$ cat src/rtl/ptr_reader_pkg.sv
// Shared constants for the PDP-6 paper-tape reader (device 104).
// IO bus words are numbered [0:35] with bit 0 as the MSB, as on the machine.
package ptr_reader_pkg;

  // Device select code for the reader, as it appears on iobus_ios[3:9].
  localparam logic [6:0] DEV_PTR = 7'b0010001;

  // Default tape motion time, in idle clocks, after each accepted frame.
  localparam int FRAME_GAP_DEF = 4;

  // CONO / CONI field positions in the [0:35] bus word.
  localparam int BIT_DONE   = 30;
  localparam int BIT_BUSY   = 31;
  localparam int BIT_BINARY = 32;
  localparam int BIT_PIA_HI = 33;
  localparam int BIT_PIA_LO = 35;

  // Hole 8 marks a data frame in binary mode.
  localparam logic [7:0] FRAME_HOLE8 = 8'h80;

  typedef logic [0:35] io_word_t;

  typedef enum logic [1:0] {
    S_IDLE,
    S_WAIT,
    S_GAP
  } dp_state_t;

  // Status word as returned by CONI.
  function automatic io_word_t coni_word(input logic done, input logic busy,
                                         input logic binary, input logic [2:0] pia);
    io_word_t w;
    w = '0;
    w[BIT_DONE]              = done;
    w[BIT_BUSY]              = busy;
    w[BIT_BINARY]            = binary;
    w[BIT_PIA_HI:BIT_PIA_LO] = pia;
    return w;
  endfunction

endpackage

$ cat src/rtl/ptr_reader_if.sv
// IO bus slice seen by the reader plus the host-side tape frame stream.
interface ptr_reader_if;
  logic        iobus_iob_reset;
  logic [3:9]  iobus_ios;
  logic        iobus_datai;
  logic        iobus_status;
  logic        iobus_cono_clear;
  logic        iobus_cono_set;
  logic [0:35] iobus_iob_in;
  logic [0:35] iobus_iob_out;
  logic [1:7]  iobus_pi_req;
  logic        frame_valid;
  logic [7:0]  frame_data;
  logic        frame_ready;

  // Device side.
  modport slave (
    input  iobus_iob_reset, iobus_ios, iobus_datai, iobus_status,
           iobus_cono_clear, iobus_cono_set, iobus_iob_in,
           frame_valid, frame_data,
    output iobus_iob_out, iobus_pi_req, frame_ready
  );

  // Processor / host side.
  modport master (
    output iobus_iob_reset, iobus_ios, iobus_datai, iobus_status,
           iobus_cono_clear, iobus_cono_set, iobus_iob_in,
           frame_valid, frame_data,
    input  iobus_iob_out, iobus_pi_req, frame_ready
  );
endinterface

$ cat src/rtl/ptr_word_asm.sv
// Word assembly: alphanumeric frames load directly, binary hole-8 frames
// shift in six bits at a time. complete flags the frame that finishes a word.
module ptr_word_asm
  import ptr_reader_pkg::*;
(
  input  logic       clk,
  input  logic       reset,
  input  logic       clear,
  input  logic       load,
  input  logic       binary,
  input  logic [7:0] frame,
  output io_word_t   word,
  output logic       complete
);

  logic [2:0] fcnt;
  logic       hole8;

  assign hole8    = (frame & FRAME_HOLE8) != 8'h00;
  assign complete = load && (!binary || (hole8 && fcnt == 3'd5));

  // Shift register and frame count; binary frames without hole 8 are dropped.
  always_ff @(posedge clk) begin
    if (!reset || clear) begin
      word <= '0;
      fcnt <= '0;
    end else if (load) begin
      if (!binary) begin
        word <= {28'b0, frame};
      end else if (hole8) begin
        word <= {word[6:35], frame[5:0]};
        fcnt <= (fcnt == 3'd5) ? 3'd0 : fcnt + 3'd1;
      end
    end
  end

endmodule

$ cat src/rtl/ptr_reader.sv
// PDP-6 paper-tape reader: IO bus decode, CONO/CONI flags, DATAI, PI request
// and the frame pacing state machine around the word assembler.
//
//   state  | meaning
//   -------+---------------------------------------------------------
//   S_IDLE | busy=0, gap=0: no word requested, frames held off
//   S_WAIT | busy=1, gap=0: frame_ready, next frame accepted
//   S_GAP  | gap!=0: tape in motion, gap counter runs down to 0
module ptr_reader
  import ptr_reader_pkg::*;
#(
  parameter logic [6:0] DEV_SEL   = DEV_PTR,
  parameter int         FRAME_GAP = FRAME_GAP_DEF
) (
  input  logic         clk,
  input  logic         reset,
  ptr_reader_if.slave  bus
);

  localparam logic [7:0] GAP_LOAD = 8'(FRAME_GAP);

  logic       sel, io_rst, live;
  logic       s_clear, s_set, s_datai, strobe;
  logic       accept, word_done, asm_clear;
  logic [2:0] pia_q, pia_n;
  logic       binary_q, binary_n;
  logic       busy_q, busy_n;
  logic       done_q, done_n;
  logic [7:0] gap_q, gap_n;
  logic [1:7] pi_q, pi_n;
  dp_state_t  state_q, state_n;
  io_word_t   word;
  logic       unused_iob;

  assign sel     = bus.iobus_ios == DEV_SEL;
  assign io_rst  = bus.iobus_iob_reset;
  assign live    = reset && !io_rst;
  assign s_clear = sel && bus.iobus_cono_clear;
  assign s_set   = sel && bus.iobus_cono_set;
  assign s_datai = sel && bus.iobus_datai;
  assign strobe  = s_clear || s_set || s_datai;

  // Only the low six CONO bits carry reader state.
  assign unused_iob = ^bus.iobus_iob_in[0:29];

  assign bus.frame_ready  = live && (state_q == S_WAIT) && !strobe;
  assign accept           = bus.frame_valid && bus.frame_ready;
  assign bus.iobus_pi_req = live ? pi_q : '0;

  ptr_word_asm u_asm (
    .clk      (clk),
    .reset    (reset),
    .clear    (asm_clear),
    .load     (accept),
    .binary   (binary_q),
    .frame    (bus.frame_data),
    .word     (word),
    .complete (word_done)
  );

  // Next flags, gap count and state, applied in bus priority order.
  always_comb begin
    pia_n     = pia_q;
    binary_n  = binary_q;
    busy_n    = busy_q;
    done_n    = done_q;
    gap_n     = (gap_q != 8'd0) ? gap_q - 8'd1 : gap_q;
    asm_clear = 1'b0;
    if (io_rst) begin
      pia_n     = '0;
      binary_n  = 1'b0;
      busy_n    = 1'b0;
      done_n    = 1'b0;
      gap_n     = '0;
      asm_clear = 1'b1;
    end else if (s_clear) begin
      pia_n     = '0;
      binary_n  = 1'b0;
      busy_n    = 1'b0;
      done_n    = 1'b0;
      gap_n     = '0;
      asm_clear = 1'b1;
    end else if (s_set) begin
      pia_n    = pia_q | bus.iobus_iob_in[BIT_PIA_HI:BIT_PIA_LO];
      binary_n = binary_q | bus.iobus_iob_in[BIT_BINARY];
      busy_n   = busy_q | bus.iobus_iob_in[BIT_BUSY];
      done_n   = done_q | bus.iobus_iob_in[BIT_DONE];
      // A fresh request starts a clean word.
      if (!busy_q && bus.iobus_iob_in[BIT_BUSY]) asm_clear = 1'b1;
    end else if (s_datai) begin
      done_n    = 1'b0;
      busy_n    = 1'b1;
      asm_clear = 1'b1;
    end else if (accept) begin
      gap_n = GAP_LOAD;
      if (word_done) begin
        done_n = 1'b1;
        busy_n = 1'b0;
      end
    end
    if (gap_n != 8'd0)
      state_n = S_GAP;
    else if (busy_n)
      state_n = S_WAIT;
    else
      state_n = S_IDLE;
    // PI follows the current flags, so it lags done by one clock.
    for (int i = 1; i <= 7; i++)
      pi_n[i] = done_q && (pia_q == 3'(i));
  end

  // Flag, gap, state and PI registers.
  always_ff @(posedge clk) begin
    if (!reset) begin
      pia_q    <= '0;
      binary_q <= 1'b0;
      busy_q   <= 1'b0;
      done_q   <= 1'b0;
      gap_q    <= '0;
      state_q  <= S_IDLE;
      pi_q     <= '0;
    end else begin
      pia_q    <= pia_n;
      binary_q <= binary_n;
      busy_q   <= busy_n;
      done_q   <= done_n;
      gap_q    <= gap_n;
      state_q  <= state_n;
      pi_q     <= io_rst ? '0 : pi_n;
    end
  end

  // DATAI returns the word, CONI the flags; the bus is 0 otherwise.
  always_comb begin
    bus.iobus_iob_out = '0;
    if (live) begin
      if (s_datai)
        bus.iobus_iob_out = word;
      else if (sel && bus.iobus_status)
        bus.iobus_iob_out = coni_word(done_q, busy_q, binary_q, pia_q);
    end
  end

endmodule

$ cat src/flat_wrapper.sv
// flat-port wrapper written by rule: the top's interface ports become plain ports
module ptr_reader_flat import ptr_reader_pkg::*;
#(
  parameter logic [6:0] DEV_SEL   = DEV_PTR,
  parameter int         FRAME_GAP = FRAME_GAP_DEF
)
  (clk, reset, bus_iobus_iob_reset, bus_iobus_ios, bus_iobus_datai, bus_iobus_status, bus_iobus_cono_clear, bus_iobus_cono_set, bus_iobus_iob_in, bus_frame_valid, bus_frame_data, bus_iobus_iob_out, bus_iobus_pi_req, bus_frame_ready);
  ptr_reader_if bus_i ();
  input  logic clk;
  input  logic reset;
  input wire logic [$bits(bus_i.iobus_iob_reset)-1:0] bus_iobus_iob_reset;
  input wire logic [$bits(bus_i.iobus_ios)-1:0] bus_iobus_ios;
  input wire logic [$bits(bus_i.iobus_datai)-1:0] bus_iobus_datai;
  input wire logic [$bits(bus_i.iobus_status)-1:0] bus_iobus_status;
  input wire logic [$bits(bus_i.iobus_cono_clear)-1:0] bus_iobus_cono_clear;
  input wire logic [$bits(bus_i.iobus_cono_set)-1:0] bus_iobus_cono_set;
  input wire logic [$bits(bus_i.iobus_iob_in)-1:0] bus_iobus_iob_in;
  input wire logic [$bits(bus_i.frame_valid)-1:0] bus_frame_valid;
  input wire logic [$bits(bus_i.frame_data)-1:0] bus_frame_data;
  output wire logic [$bits(bus_i.iobus_iob_out)-1:0] bus_iobus_iob_out;
  output wire logic [$bits(bus_i.iobus_pi_req)-1:0] bus_iobus_pi_req;
  output wire logic [$bits(bus_i.frame_ready)-1:0] bus_frame_ready;
  assign bus_i.iobus_iob_reset = bus_iobus_iob_reset;
  assign bus_i.iobus_ios = bus_iobus_ios;
  assign bus_i.iobus_datai = bus_iobus_datai;
  assign bus_i.iobus_status = bus_iobus_status;
  assign bus_i.iobus_cono_clear = bus_iobus_cono_clear;
  assign bus_i.iobus_cono_set = bus_iobus_cono_set;
  assign bus_i.iobus_iob_in = bus_iobus_iob_in;
  assign bus_i.frame_valid = bus_frame_valid;
  assign bus_i.frame_data = bus_frame_data;
  assign bus_iobus_iob_out = bus_i.iobus_iob_out;
  assign bus_iobus_pi_req = bus_i.iobus_pi_req;
  assign bus_frame_ready = bus_i.frame_ready;
  ptr_reader #(.DEV_SEL(DEV_SEL), .FRAME_GAP(FRAME_GAP)) u_core (.clk(clk), .reset(reset), .bus(bus_i));
endmodule
$ cat config.mk
export PLATFORM = ihp-sg13g2
export DESIGN_NAME = ptr_reader_flat
export DESIGN_NICKNAME = d
export VERILOG_FILES = /design/src/rtl/ptr_reader_pkg.sv /design/src/rtl/ptr_reader_if.sv /design/src/rtl/ptr_word_asm.sv /design/src/rtl/ptr_reader.sv /design/src/flat_wrapper.sv
export SDC_FILE = /design/constraint.sdc
export NUM_CORES = 1
export LEC_CHECK = 0
export ABC_AREA = 1
export BUFFER_PORTS_ARGS = -buffer_cell sg13g2_buf_2
export CORE_MARGIN = 30
export CORE_UTILIZATION = 30
export CTS_CLUSTER_DIAMETER = 30
export DETAILED_ROUTE_END_ITERATION = 12
export MAX_ROUTING_LAYER = Metal4
export PLACE_DENSITY = 0.5
export SYNTH_ARGS = -nofsm -noshare
export SYNTH_HDL_FRONTEND = slang
export SYNTH_SLANG_ARGS = --single-unit
$ cat constraint.sdc
create_clock -name clk -period 3.75 [get_ports clk]
set_input_delay 0.75 -clock clk [delete_from_list [all_inputs] [get_ports clk]]
set_output_delay 0.75 -clock clk [all_outputs]
set_load 0.02 [all_outputs]
# Yosys cells after proc, flatten, opt, wreduce, memory -nomap -nowiden
# Index checks and enable logic that the tools add are counted.
[word_totals] reg_bits=62 latch_bits=0 mem_bits_rw=0 mem_bits_ro=0 out_inout_bits=44 wordCells=95 n_memories=0
[classes] add_sub_neg=2 n_mul=0 n_div=0 n_lt_le_gt_ge=0 n_eq_ne=11 n_shift=0 muxes=30 bitwise_logic=5 n_reduce_logical=37
[ops] operator="$mux 36" count=4
[ops] operator="$mux 8" count=6
[ops] operator="$logic_and 1x1->1" count=18
[ops] operator="$mux 1" count=16
[ops] operator="$reduce_bool 8->1" count=2
[ops] operator="$eq 3x3->1 const B" count=5
[ops] operator="$sub 8x1->8 const B" count=1
[ops] operator="$eq 7x5->1 const B" count=1
[ops] operator="$mux 7" count=1
[ops] operator="$eq 3x2->1 const B" count=2
[ops] operator="$mux 6" count=1
[ops] operator="$reduce_bool 3->1" count=2
[ops] operator="$logic_not 1->1" count=5
[ops] operator="$logic_or 1x1->1" count=4
[ops] operator="$reduce_and 2->1" count=2
[ops] operator="$reduce_or 2->1" count=2
[ops] operator="$add 3x1->3 const B" count=1
[ops] operator="$eq 3x1->1 const B" count=1
[ops] operator="$mux 3" count=1
[ops] operator="$or 1x1->1" count=3
[ops] operator="$or 3x3->3" count=1
[ops] operator="$reduce_and 3->1" count=1
[ops] operator="$reduce_or 3->1" count=1
[ops] operator="$eq 2x1->1 const B" count=1
[ops] operator="other kinds (3)" count=3

# Longest topological paths before layout
# Gate-level depths: netlist of the first run.
[depth] word_depth=16 depth_mapped=14 ltp_nobuf=13

# Modules after synthesis
# From an unflattened synthesis of the first run, not the netlist that was laid out.
[unflattened] hier_cells=389 area_unflattened_um2=5882.2
[by_module_without_submodules] module="ptr_word_asm" n_inst=1 cells_each=206 area_per_inst_um2=3244.1 seq_area_each_um2=1910.6
[by_module_without_submodules] module="ptr_reader" n_inst=1 cells_each=183 area_per_inst_um2=2638.0 seq_area_each_um2=1126.7

# Least setup slack after synthesis of the first run
# No wires, ideal clock.
[synth_timing] path_type="input to output" from="in bus_iobus_ios[1]" to="out bus_iobus_iob_out[5]" arrival_ps=1584 required_time_ps=3000 path_slack_ps=1416 stages=7 n_path_buf=1 cell_sequence="nand2b_1 nor3_1 nand2_1 nor2_1 buf_1 nand3_1 o21ai_1"
[synth_via] elab_chain_len=5 elab_cells_between_ends=6 cone_classes="eq/ne: 1; mux: 3; reduce/logical: 2"
[synth_rtl] element="from (decl)" line_no="flat_wrapper.sv:12" rtl="input wire logic [$bits(bus_i.iobus_ios)-1:0] bus_iobus_ios;"
[synth_rtl] element="$eq 7x5->1 (*)" line_no="ptr_reader.sv:35" rtl="assign sel = bus.iobus_ios == DEV_SEL;"
[synth_rtl] element="$logic_and 1x1->1" line_no="ptr_reader.sv:139" rtl="else if (sel && bus.iobus_status)"
[synth_rtl] element="$mux 6" line_no="ptr_reader.sv:139"
[synth_rtl] element="$mux 36 (*)" line_no="ptr_reader.sv:137" rtl="if (s_datai)"
[synth_rtl] element="$mux 36 (*)" line_no="ptr_reader.sv:136" rtl="if (live) begin"
[synth_rtl] element="to (decl)" line_no="flat_wrapper.sv:20" rtl="output wire logic [$bits(bus_i.iobus_iob_out)-1:0] bus_iobus_iob_out;"
# Mark *: on every way between the ends. The rest lies on a longest branch, timed or not.

# Worst setup path in the final report of the first run
[layout_timing] from="in bus_iobus_ios[1]" to="out bus_iobus_iob_out[13]"
[layout_via] elab_chain_len=4
[layout_rtl] element="$eq 7x5->1" line_no="ptr_reader.sv:35"
[layout_rtl] element="$logic_and 1x1->1" line_no="ptr_reader.sv:40" rtl="assign s_datai = sel && bus.iobus_datai;"
[layout_rtl] element="$mux 36" line_no="ptr_reader.sv:137"
[layout_rtl] element="$mux 36" line_no="ptr_reader.sv:136"
# No other way between the ends.

==> results_dict.tcl, run 1 <==
set metrics [dict create \
    gp_congestion 0.594 \
    die_w_um 199 \
    clock_skew_ns 0.00518 \
    grt_first_pass_wirelength_um 18900 \
    timing.final.crit_period_ns 2.68 \
    yosysTopAreaCellShare 0.526 \
    final_hold_viol_count 0 \
    power_mw 1.72 \
    syn_inst 357 \
    hold_class "reg2reg" \
    critPathTopFamily "simple AND/OR/NAND/NOR gates" \
    status "finished with violations" \
    drt_wl_total_um 12600 \
    synth_area_leaders "dfrbpq_1, and3_1, nor2_1, nand2_1, a22oi_1" \
    grt_use_metal3 0.0646 \
    clk_pin_slew_ns 0.03 \
    ant_nets 0 \
    use_metal4 0 \
    antenna_found_initial 0 \
    worstSkewPairLatency_ns 0.32 \
    synth_area_leader_cell "dfrbpq_1" \
    use_metal2 0.113 \
    critical_path_buf_inv_count 4 \
    nets 576 \
    critPathKind "in2out" \
    p_leak_nw 737 \
    yosysMostFrequentCell "dfrbpq_1" \
    ys_seq_elements 62 \
    slew_headroom 0.857 \
    dpl-instance-area_um2 6880 \
    avgSynthCellArea_um2 16.2 \
    root_buffer "buf_4" \
    rows 36 \
    well_tap_count 0 \
    synth_common_cells "dfrbpq_1, nor2_1, nand2_1" \
    finalMaxSlewViolations 0 \
    wl_per_cell_um 24.3 \
    violations "max-fanout violations" \
    rsz0062_at_grt "false" \
    worstPathArrival_ns 1.93 \
    post-dp-hpwl_um 10400 \
    grt_max_degree 17 \
    synthToLayoutAreaGrowth_pct 26.0 \
    clkSinkCount 62 \
    drv_fanout 1 \
    synth_cell_type_count 27 \
    fin_setup_tns_ns 0 \
    yosysSeqAreaShare 0.526 \
    worstSetupEndpointType "output pin" \
    drive_gt1_frac 0.230 \
    max_freq_mhz 373 \
    start_kind "input port" \
    die-area_um2 39500 \
    ios 103 \
    cts_tree "done" \
    yosys_warnings 1 \
    vias 2640 \
    worstMarginPinSlew_ns 0.358 \
    cts_resized 0 \
    p_per_area_nw_per_um2 236 \
    initial_core_util 0.307 \
    cap_violations 0 \
    cpPeakStageDelay_ns 0.19 \
    die_h_um 199 \
    drc 0 \
    clock_path_buffers 2 \
    via_per_inst 5.11 \
    peakVddDrop_uv 3500 \
    ctsHoldBuffers 0 \
    top_usage_layer "Metal2" \
    grt_overflow 0 \
    crit_fanout 8 \
    core_area_um2 18800 \
    crit_chain "buf_2 -> nand2b_1 -> nor3_1 -> nand2_1 -> nor2_1 -> buf_1 -> buf_1 -> and3_1 -> buf_2" \
    postCtsSetupBuffers 0 \
    drt_first_pass_iters 4 \
    drtIter0Drc 93 \
    timing.final.crit_share 0.715 \
    setup_viol 0 \
    grt_pass1_vias 2866 \
    syn_area_um2 5780 \
    cpMaxStageDelayCell "buf_1" \
    holdWs_ns 0.299 \
    final_area_um2 7280 \
    ys.flop_type "dfrbpq_1" \
    cts_buffers 17 \
    postLayoutCoreUtil 0.387 \
    critPathRequiredTime_ns 3.00 \
    globalRouteTotalUtil 0.0596 \
    numPortBuffers 72 \
    num_antenna_cells 0 \
    htree_levels 4 \
]
cells by family after synthesis:
group	count (synthesis)	synth area share
XOR/XNOR	3	0.00754
other	1	0.00126
AO/OA/AOI/OAI	70	0.127
buffers and inverters	51	0.0638
flip-flops	62	0.526
AND/OR/NAND/NOR	170	0.274
layout by cell type (no fill, tap or decap), types with 19 or more instances in the layout:
cell type   n
buf_2      72
dfrbpq_1   62
tiehi      62
nor2_1     38
nand2_1    37
and3_1     33
inv_1      32
buf_1      27
a22oi_1    23
o21ai_1    19
metal layers:
metal	routed length [um]	share of wire
Metal2	7490	0.60
Metal3	5060	0.40
Metal4	14	0.0011
Metal5	0	0
through the flow:
stage	setup WS (ns)	instances
2_1_floorplan	1.42	418
3_3_place_gp	1.09	498
3_5_place_dp	1.06	498
4_1_cts	1.05	517
5_1_grt	0.913	517
6_report	1.07	517
power breakdown:
part	total [mW]	switching, mW	internal (mW)
clock	0.507	0.184	0.322
sequential	0.967	0.0134	0.953
combinational	0.248	0.155	0.0929
total	1.72	0.352	1.37
worst register-to-register path, delay by kind of cell, from the launching register on:
family                 cells  stage delay, ns
and+or+nand+nor            4            0.46
DFF                        1            0.17
AOI/OAI and AO/OA          2            0.38
buffers and inverters      3            0.53
worst paths after layout:
check	startpoint	to	slack, ns	cells after the start
setup reg to reg	u_core.state_q[0]$_SDFF_PP0_	u_core.u_asm.word[20]$_SDFFE_PP0P_	2.09	9
hold / removal	u_core.u_asm.word[34]$_SDFFE_PP0P_	u_core.u_asm.word[34]$_SDFFE_PP0P_	0.30	2
hold reg to reg	u_core.u_asm.word[34]$_SDFFE_PP0P_	u_core.u_asm.word[34]$_SDFFE_PP0P_	0.30	2
setup / recovery	bus_iobus_ios[1]	bus_iobus_iob_out[13]	1.07	9
flip-flops by register name, indices dropped and copies added (netlist names):
name and cells:
u_core.binary_q 1, u_core.busy_q 1, u_core.done_q 1, u_core.gap_q 8, u_core.pi_q 7, u_core.pia_q 3, u_core.state_q 2, u_core.u_asm.fcnt 3
u_core.u_asm.word 36
final cells by class:
class,count,area [um2]
clock buffers,17,392
clock inverters,2,10.9
fillers,1261,11500
inverters,32,178
multi-input cells,243,2360
flip-flops and latches,62,3040
tie cells,62,450
repair buffers,99,849
Note: power is estimated with default switching activity, not from simulation.
==> run 2: changes to the inputs <==
--- a/config.mk
+++ b/config.mk
@@ -5,7 +5,7 @@
 export SDC_FILE = /design/constraint.sdc
 export NUM_CORES = 1
 export LEC_CHECK = 0
-export ABC_AREA = 1
+export ABC_AREA = 0
 export BUFFER_PORTS_ARGS = -buffer_cell sg13g2_buf_2
 export CORE_MARGIN = 30
 export CORE_UTILIZATION = 30
==> constraint.sdc (replaced) <==
create_clock -name clk -period 2.7 [get_ports clk]
set_input_delay 0.54 -clock clk [delete_from_list [all_inputs] [get_ports clk]]
set_output_delay 0.54 -clock clk [all_outputs]
set_load 0.02 [all_outputs]
==> run 2 against run 1 <==
  * The flow still finishes with violations (max-fanout violations)
  * Combinational power fell by 48%
  * Synthesized cell count rose by 3.1%
  * Area after synthesis rose by 3.5%
  * Design area rose by 7.2%
  * Highest routed layer unchanged
  * Flip-flop and latch count did not move
  * Critical endpoint is now bus_iobus_iob_out[20]
  * Critical path type unchanged
  * Critical path depth fell by 2
  * First-iteration DRC count rose by 7.5%
  * Total power rose by 53%
==> results_dict.tcl, run 2 <==
set metrics [dict create \
    ys_seq_elements 62 \
    critical_path_buf_inv_count 3 \
    initial_core_util 0.304 \
    crit_chain "buf_2 -> or4_1 -> nor2_1 -> and3_1 -> buf_1 -> and2_1 -> buf_2" \
    rsz0062_at_grt "false" \
    antenna_found_initial 0 \
    mostFrequentLayoutCells "buf_2, dfrbpq_1, tiehi, a21oi_1, and2_1" \
    cts_buffers 17 \
    globalRouteTotalUtil 0.0626 \
    worstPathArrival_ns 1.69 \
    grt_pass1_vias 2972 \
    cpPeakStageDelay_ns 0.30 \
    die-area_um2 40500 \
    grt_overflow 0 \
    drt_first_pass_iters 4 \
    largest_register_ffs 36 \
    postLayoutCoreUtil 0.397 \
    grt_first_pass_wirelength_um 20100 \
    yosysTopAreaCellShare 0.508 \
    cpMaxStageDelayCell "and3_1" \
    clock_path_buffers 2 \
    synth_cell_type_count 32 \
    ys.flop_type "dfrbpq_1" \
    regMostFlops "u_core.u_asm.word" \
    p_per_area_nw_per_um2 337 \
    violations "max-fanout violations" \
    timing.final.crit_period_ns 2.23 \
    cap_violations 0 \
    finalWorstSetupSlack_ns 0.468 \
    wl_metal3_um 6140 \
    crit_fanout 8 \
    drc 0 \
    holdWs_ns 0.310 \
    syn_area_um2 5980 \
    start_kind "input port" \
    worst_path_most_repeated_cell "buf_2" \
    postCtsSetupBuffers 0 \
    post-dp-hpwl_um 10800 \
    well_tap_count 0 \
    drive_gt1_frac 0.180 \
    timing.final.crit_share 0.827 \
    cts_resized 0 \
    vias 2843 \
    wirelength_metal2_um 7180 \
    nets 587 \
    ctsHoldBuffers 0 \
    critPathRequiredTime_ns 2.16 \
    dpl-instance-area_um2 7040 \
    rows 37 \
    worstSetupEndpointType "output pin" \
    numPortBuffers 72 \
    critPathTopFamily "simple AND/OR/NAND/NOR gates" \
    pre_cts_ws_ns 0.409 \
    finalMaxSlewViolations 0 \
    drt_wl_total_um 13400 \
    clock_skew_ns 0.00737 \
    wl_per_cell_um 25.3 \
    gp_congestion 0.673 \
    synth_common_cells "dfrbpq_1, a21oi_1, and2_1" \
    max_freq_mhz 448 \
    peakVddDrop_uv 4070 \
    power_mw 2.63 \
    final_area_um2 7800 \
    synth_area_leaders "dfrbpq_1, a21oi_1, and2_1, o21ai_1, nand3_1" \
    ios 103 \
    grt_max_degree 17 \
    synth_area_leader_cell "dfrbpq_1" \
    slew_headroom 0.862 \
    metal4RoutedLength_um 51 \
    critPathKind "in2out" \
    htree_levels 4 \
    die_h_um 201 \
    p_leak_nw 776 \
    clkSinkCount 62 \
    yosysMostFrequentCell "dfrbpq_1" \
    num_antenna_cells 0 \
    worstSkewPairLatency_ns 0.29 \
    avgSynthCellArea_um2 16.2 \
    final_common_cell "buf_2" \
    fin_setup_tns_ns 0 \
    root_buffer "buf_8" \
    via_per_inst 5.38 \
    ant_nets 0 \
    drv_fanout 1 \
    synthToLayoutAreaGrowth_pct 30.6 \
    layoutNonFillerInstCount 528 \
    setup_viol 0 \
    status "finished with violations" \
    yosysSeqAreaShare 0.508 \
    final_hold_viol_count 0 \
    cts_tree "done" \
    placed_cells 509 \
    clk_pin_slew_ns 0.03 \
    die_w_um 201 \
    core_area_um2 19700 \
    hold_class "reg2reg" \
    reg.largest.list "u_core.u_asm.word x36, u_core.gap_q x8, u_core.pi_q x7" \
    drtIter0Drc 100 \
    worstMarginPinSlew_ns 0.347 \
    yosys_warnings 1 \
    syn_inst 368 \
]
## run 2: logic make-up (layout without fill, tap and decap cells)
family | count (synthesis) | count (layout) | share of synthesized area
and+or+nand+nor | 162 | 162 | 0.254
AOI/OAI and AO/OA | 99 | 99 | 0.156
DFF | 62 | 62 | 0.508
buffers and inverters | 36 | 135 | 0.0568
muxes | 7 | 7 | 0.0213
other | 1 | 62 | 0.00121
xor gates and xnor gates | 1 | 1 | 0.00243
## run 2: final timing paths
path	start	to	slack (ns)	depth (start not counted)
max reg2reg	u_core.state_q[1]$_SDFF_PN0_	u_core.u_asm.word[8]$_SDFFE_PP0P_	1.29	6
max	bus_iobus_ios[6]	bus_iobus_iob_out[20]	0.47	7
min reg2reg	u_core.u_asm.word[34]$_SDFFE_PP0P_	u_core.u_asm.word[34]$_SDFFE_PP0P_	0.31	2
min	u_core.u_asm.word[34]$_SDFFE_PP0P_	u_core.u_asm.word[34]$_SDFFE_PP0P_	0.31	2
## run 2: final cells by class
class	instances	area (um2)
Multi-Input combinational cell	269	2590
Clock inverter	2	10.9
Inverter	6	32.7
Fill cell	1268	11900
Clock buffer	17	749
Tie cell	62	450
Timing Repair Buffer	110	931
Sequential cell	62	3040
## run 2: worst reg2reg max path, stage delays in order (launching register included)
cell,delay [ns]
dfrbpq_1,0.18
nand3b_1,0.27
nor3_2,0.25
buf_1,0.22
buf_1,0.16
nand3_1,0.10
a21oi_1,0.08
## run 2: report_power, final
part | switching, mW | total, mW | internal (mW)
sequential | 0.0109 | 1.28 | 1.27
combinational | 0.0755 | 0.128 | 0.0522
clock | 0.335 | 1.22 | 0.886
total | 0.422 | 2.63 | 2.21
## run 2: metal layers
layer,track usage,share of wire
Metal5,-,0
Metal2,0.108,0.54
Metal4,0,0.0038
Metal3,0.0761,0.46
==> run 3: changes to the inputs <==
--- a/config.mk
+++ b/config.mk
@@ -12,7 +12,7 @@
 export CTS_CLUSTER_DIAMETER = 30
 export DETAILED_ROUTE_END_ITERATION = 12
 export MAX_ROUTING_LAYER = Metal4
-export PLACE_DENSITY = 0.5
+export PLACE_DENSITY = 0.52
 export SYNTH_ARGS = -nofsm -noshare
 export SYNTH_HDL_FRONTEND = slang
 export SYNTH_SLANG_ARGS = --single-unit
==> constraint.sdc (replaced) <==
create_clock -name clk -period 2 [get_ports clk]
set_input_delay 0.4 -clock clk [delete_from_list [all_inputs] [get_ports clk]]
set_output_delay 0.4 -clock clk [all_outputs]
set_load 0.02 [all_outputs]
==> run 3 against run 2 <==
  * The run still ends with max-fanout violations unresolved
  * Cell count up 0.76%
  * Via count up 2.9%
  * Global-route usage is essentially flat
  * Utilization up 0.24 points
  * Hold slack got worse by 0.015 ns
  * Combinational power increased by 38%
  * Critical path type unchanged
  * Critical endpoint is now bus_iobus_iob_out[19]
  * Highest routed layer unchanged
==> results_dict.tcl, run 3 (synthesis gave the netlist of run 2 again) <==
set metrics [dict create \
    status "finished with violations" \
    violations "max-fanout violations" \
    cpPeakStageDelay_ns 0.30 \
    clkSinkCount 62 \
    grt_overflow 0 \
    core_area_um2 19700 \
    ctsHoldBuffers 0 \
    drv_fanout 1 \
    crit_fanout 8 \
    grt_pass1_vias 2990 \
    seq_area_um2 3040 \
    worstPathArrival_ns 1.50 \
    timing.final.crit_share 0.948 \
    via_per_inst 5.50 \
    numPortBuffers 72 \
    drt_first_pass_iters 4 \
    drive_gt1_frac 0.182 \
    hold_class "in2reg" \
    die_h_um 201 \
    slew_headroom 0.874 \
    largest_register_ffs 36 \
    rr_worst_depth 6 \
    rrSetupSlack_ns 0.76 \
    critPathKind "in2out" \
    final_hold_viol_count 0 \
    worstSkewPairLatency_ns 0.29 \
    well_tap_count 0 \
    clock_skew_ns 0.00274 \
    worstMarginPinSlew_ns 0.315 \
    reg.largest.list "u_core.u_asm.word x36, u_core.gap_q x8, u_core.pi_q x7" \
    p_leak_nw 773 \
    rows 37 \
    initial_core_util 0.304 \
    synthToLayoutAreaGrowth_pct 31.4 \
    nets 591 \
    p_per_area_nw_per_um2 455 \
    worst_path_most_repeated_cell "buf_2" \
    grt_first_pass_wirelength_um 20200 \
    post-dp-hpwl_um 10800 \
    drc 0 \
    finalMaxSlewViolations 0 \
    htree_levels 4 \
    crit_chain "buf_2 -> or4_1 -> nor2_1 -> and3_1 -> buf_1 -> and2_1 -> buf_2" \
    gp_congestion 0.665 \
    fin_setup_tns_ns 0 \
    die_w_um 201 \
    nFillCells 1261 \
    cts_resized 0 \
    mostFrequentLayoutCells "buf_2, dfrbpq_1, tiehi, a21oi_1, and2_1" \
    drtIter0Drc 144 \
    root_buffer "buf_8" \
    regMostFlops "u_core.u_asm.word" \
    ant_nets 0 \
    hold_path_end "u_core.pia_q[0]$_SDFFE_PP0P_" \
    power_mw 3.57 \
    rsz0062_at_grt "false" \
    antenna_found_initial 0 \
    clock_path_buffers 2 \
    max_freq_mhz 528 \
    r2r-end "u_core.u_asm.word[30]$_SDFFE_PP0P_" \
    vias 2925 \
    postCtsSetupBuffers 0 \
    worstSetupEndpointType "output pin" \
    globalRouteTotalUtil 0.0629 \
    cts_buffers 17 \
    drt_wl_total_um 13500 \
    cap_violations 0 \
    num_antenna_cells 0 \
    final_common_cell "buf_2" \
    cts_tree "done" \
    rr_startpoint "u_core.busy_q$_SDFF_PN0_" \
    start_kind "input port" \
    cpMaxStageDelayCell "and3_1" \
    peakVddDrop_uv 8090 \
    multi_input_area_um2 2590 \
    holdWs_ns 0.295 \
    die-area_um2 40500 \
    setup_viol 0 \
    critPathRequiredTime_ns 1.60 \
    wl_per_cell_um 25.4 \
    ios 103 \
    clk_pin_slew_ns 0.03 \
    min-delay-start "bus_iobus_iob_in[0]" \
    whs_path_depth 3 \
    timing.final.crit_period_ns 1.90 \
    grt_max_degree 17 \
]
## run 3: layout make-up
type,instances,area share
clock buffer,17,0.0954
tie,62,0.0573
inverter,6,0.00416
timing repair buffer,114,0.125
sequential,62,0.387
clock inverter,2,0.00139
multi-input combinational,269,0.330
## run 3: worst max-delay path by stage
stage	endpoint	depth (start not counted)	slack (ns)	from
final	bus_iobus_iob_out[19]	7	0.10	bus_iobus_ios[6]
after global routing	bus_iobus_iob_out[31]	7	0.02	bus_iobus_ios[6]
after CTS	bus_iobus_iob_out[31]	7	0.10	bus_iobus_ios[6]
after detailed placement	bus_iobus_iob_out[31]	7	0.10	bus_iobus_ios[6]
after global placement	bus_iobus_iob_out[31]	7	0.11	bus_iobus_ios[6]
after floorplan	bus_frame_ready	6	0.32	bus_iobus_ios[6]
## run 3: through the flow
| step | setup slack [ns] | utilization | cell area, um2 | cells |
|---|---|---|---|---|
| 4_1_cts | 0.101 | 0.399 | 7850 | 532 |
| 5_1_grt | 0.0248 | 0.399 | 7850 | 532 |
| 2_1_floorplan | 0.317 | - | 6420 | 429 |
| 3_3_place_gp | 0.114 | 0.360 | 7090 | 513 |
| 3_5_place_dp | 0.103 | 0.360 | 7090 | 513 |
| 6_report | 0.104 | 0.399 | 7850 | 532 |
## run 3: layer usage
| layer | up-vias | wire length [um] | share of wire | global-route usage |
|---|---|---|---|---|
| Metal1 | 1619 | - | - | - |
| Metal2 | 1261 | 6980 | 0.52 | 0.106 |
| Metal5 | - | 0 | 0 | - |
| Metal3 | 45 | 6410 | 0.47 | 0.0787 |
| Metal4 | 0 | 143 | 0.011 | 0 |
## run 3: power breakdown
part | internal, mW | total, mW | switching (mW)
logic | 0.0735 | 0.176 | 0.103
clock network | 1.20 | 1.66 | 0.465
registers | 1.71 | 1.73 | 0.0152
## run 3: critical path, delay by kind of cell
| kind | cells | cell delay, ns |
|---|---|---|
| and+or+nand+nor | 4 | 0.73 |
| buffers and inverters | 3 | 0.35 |
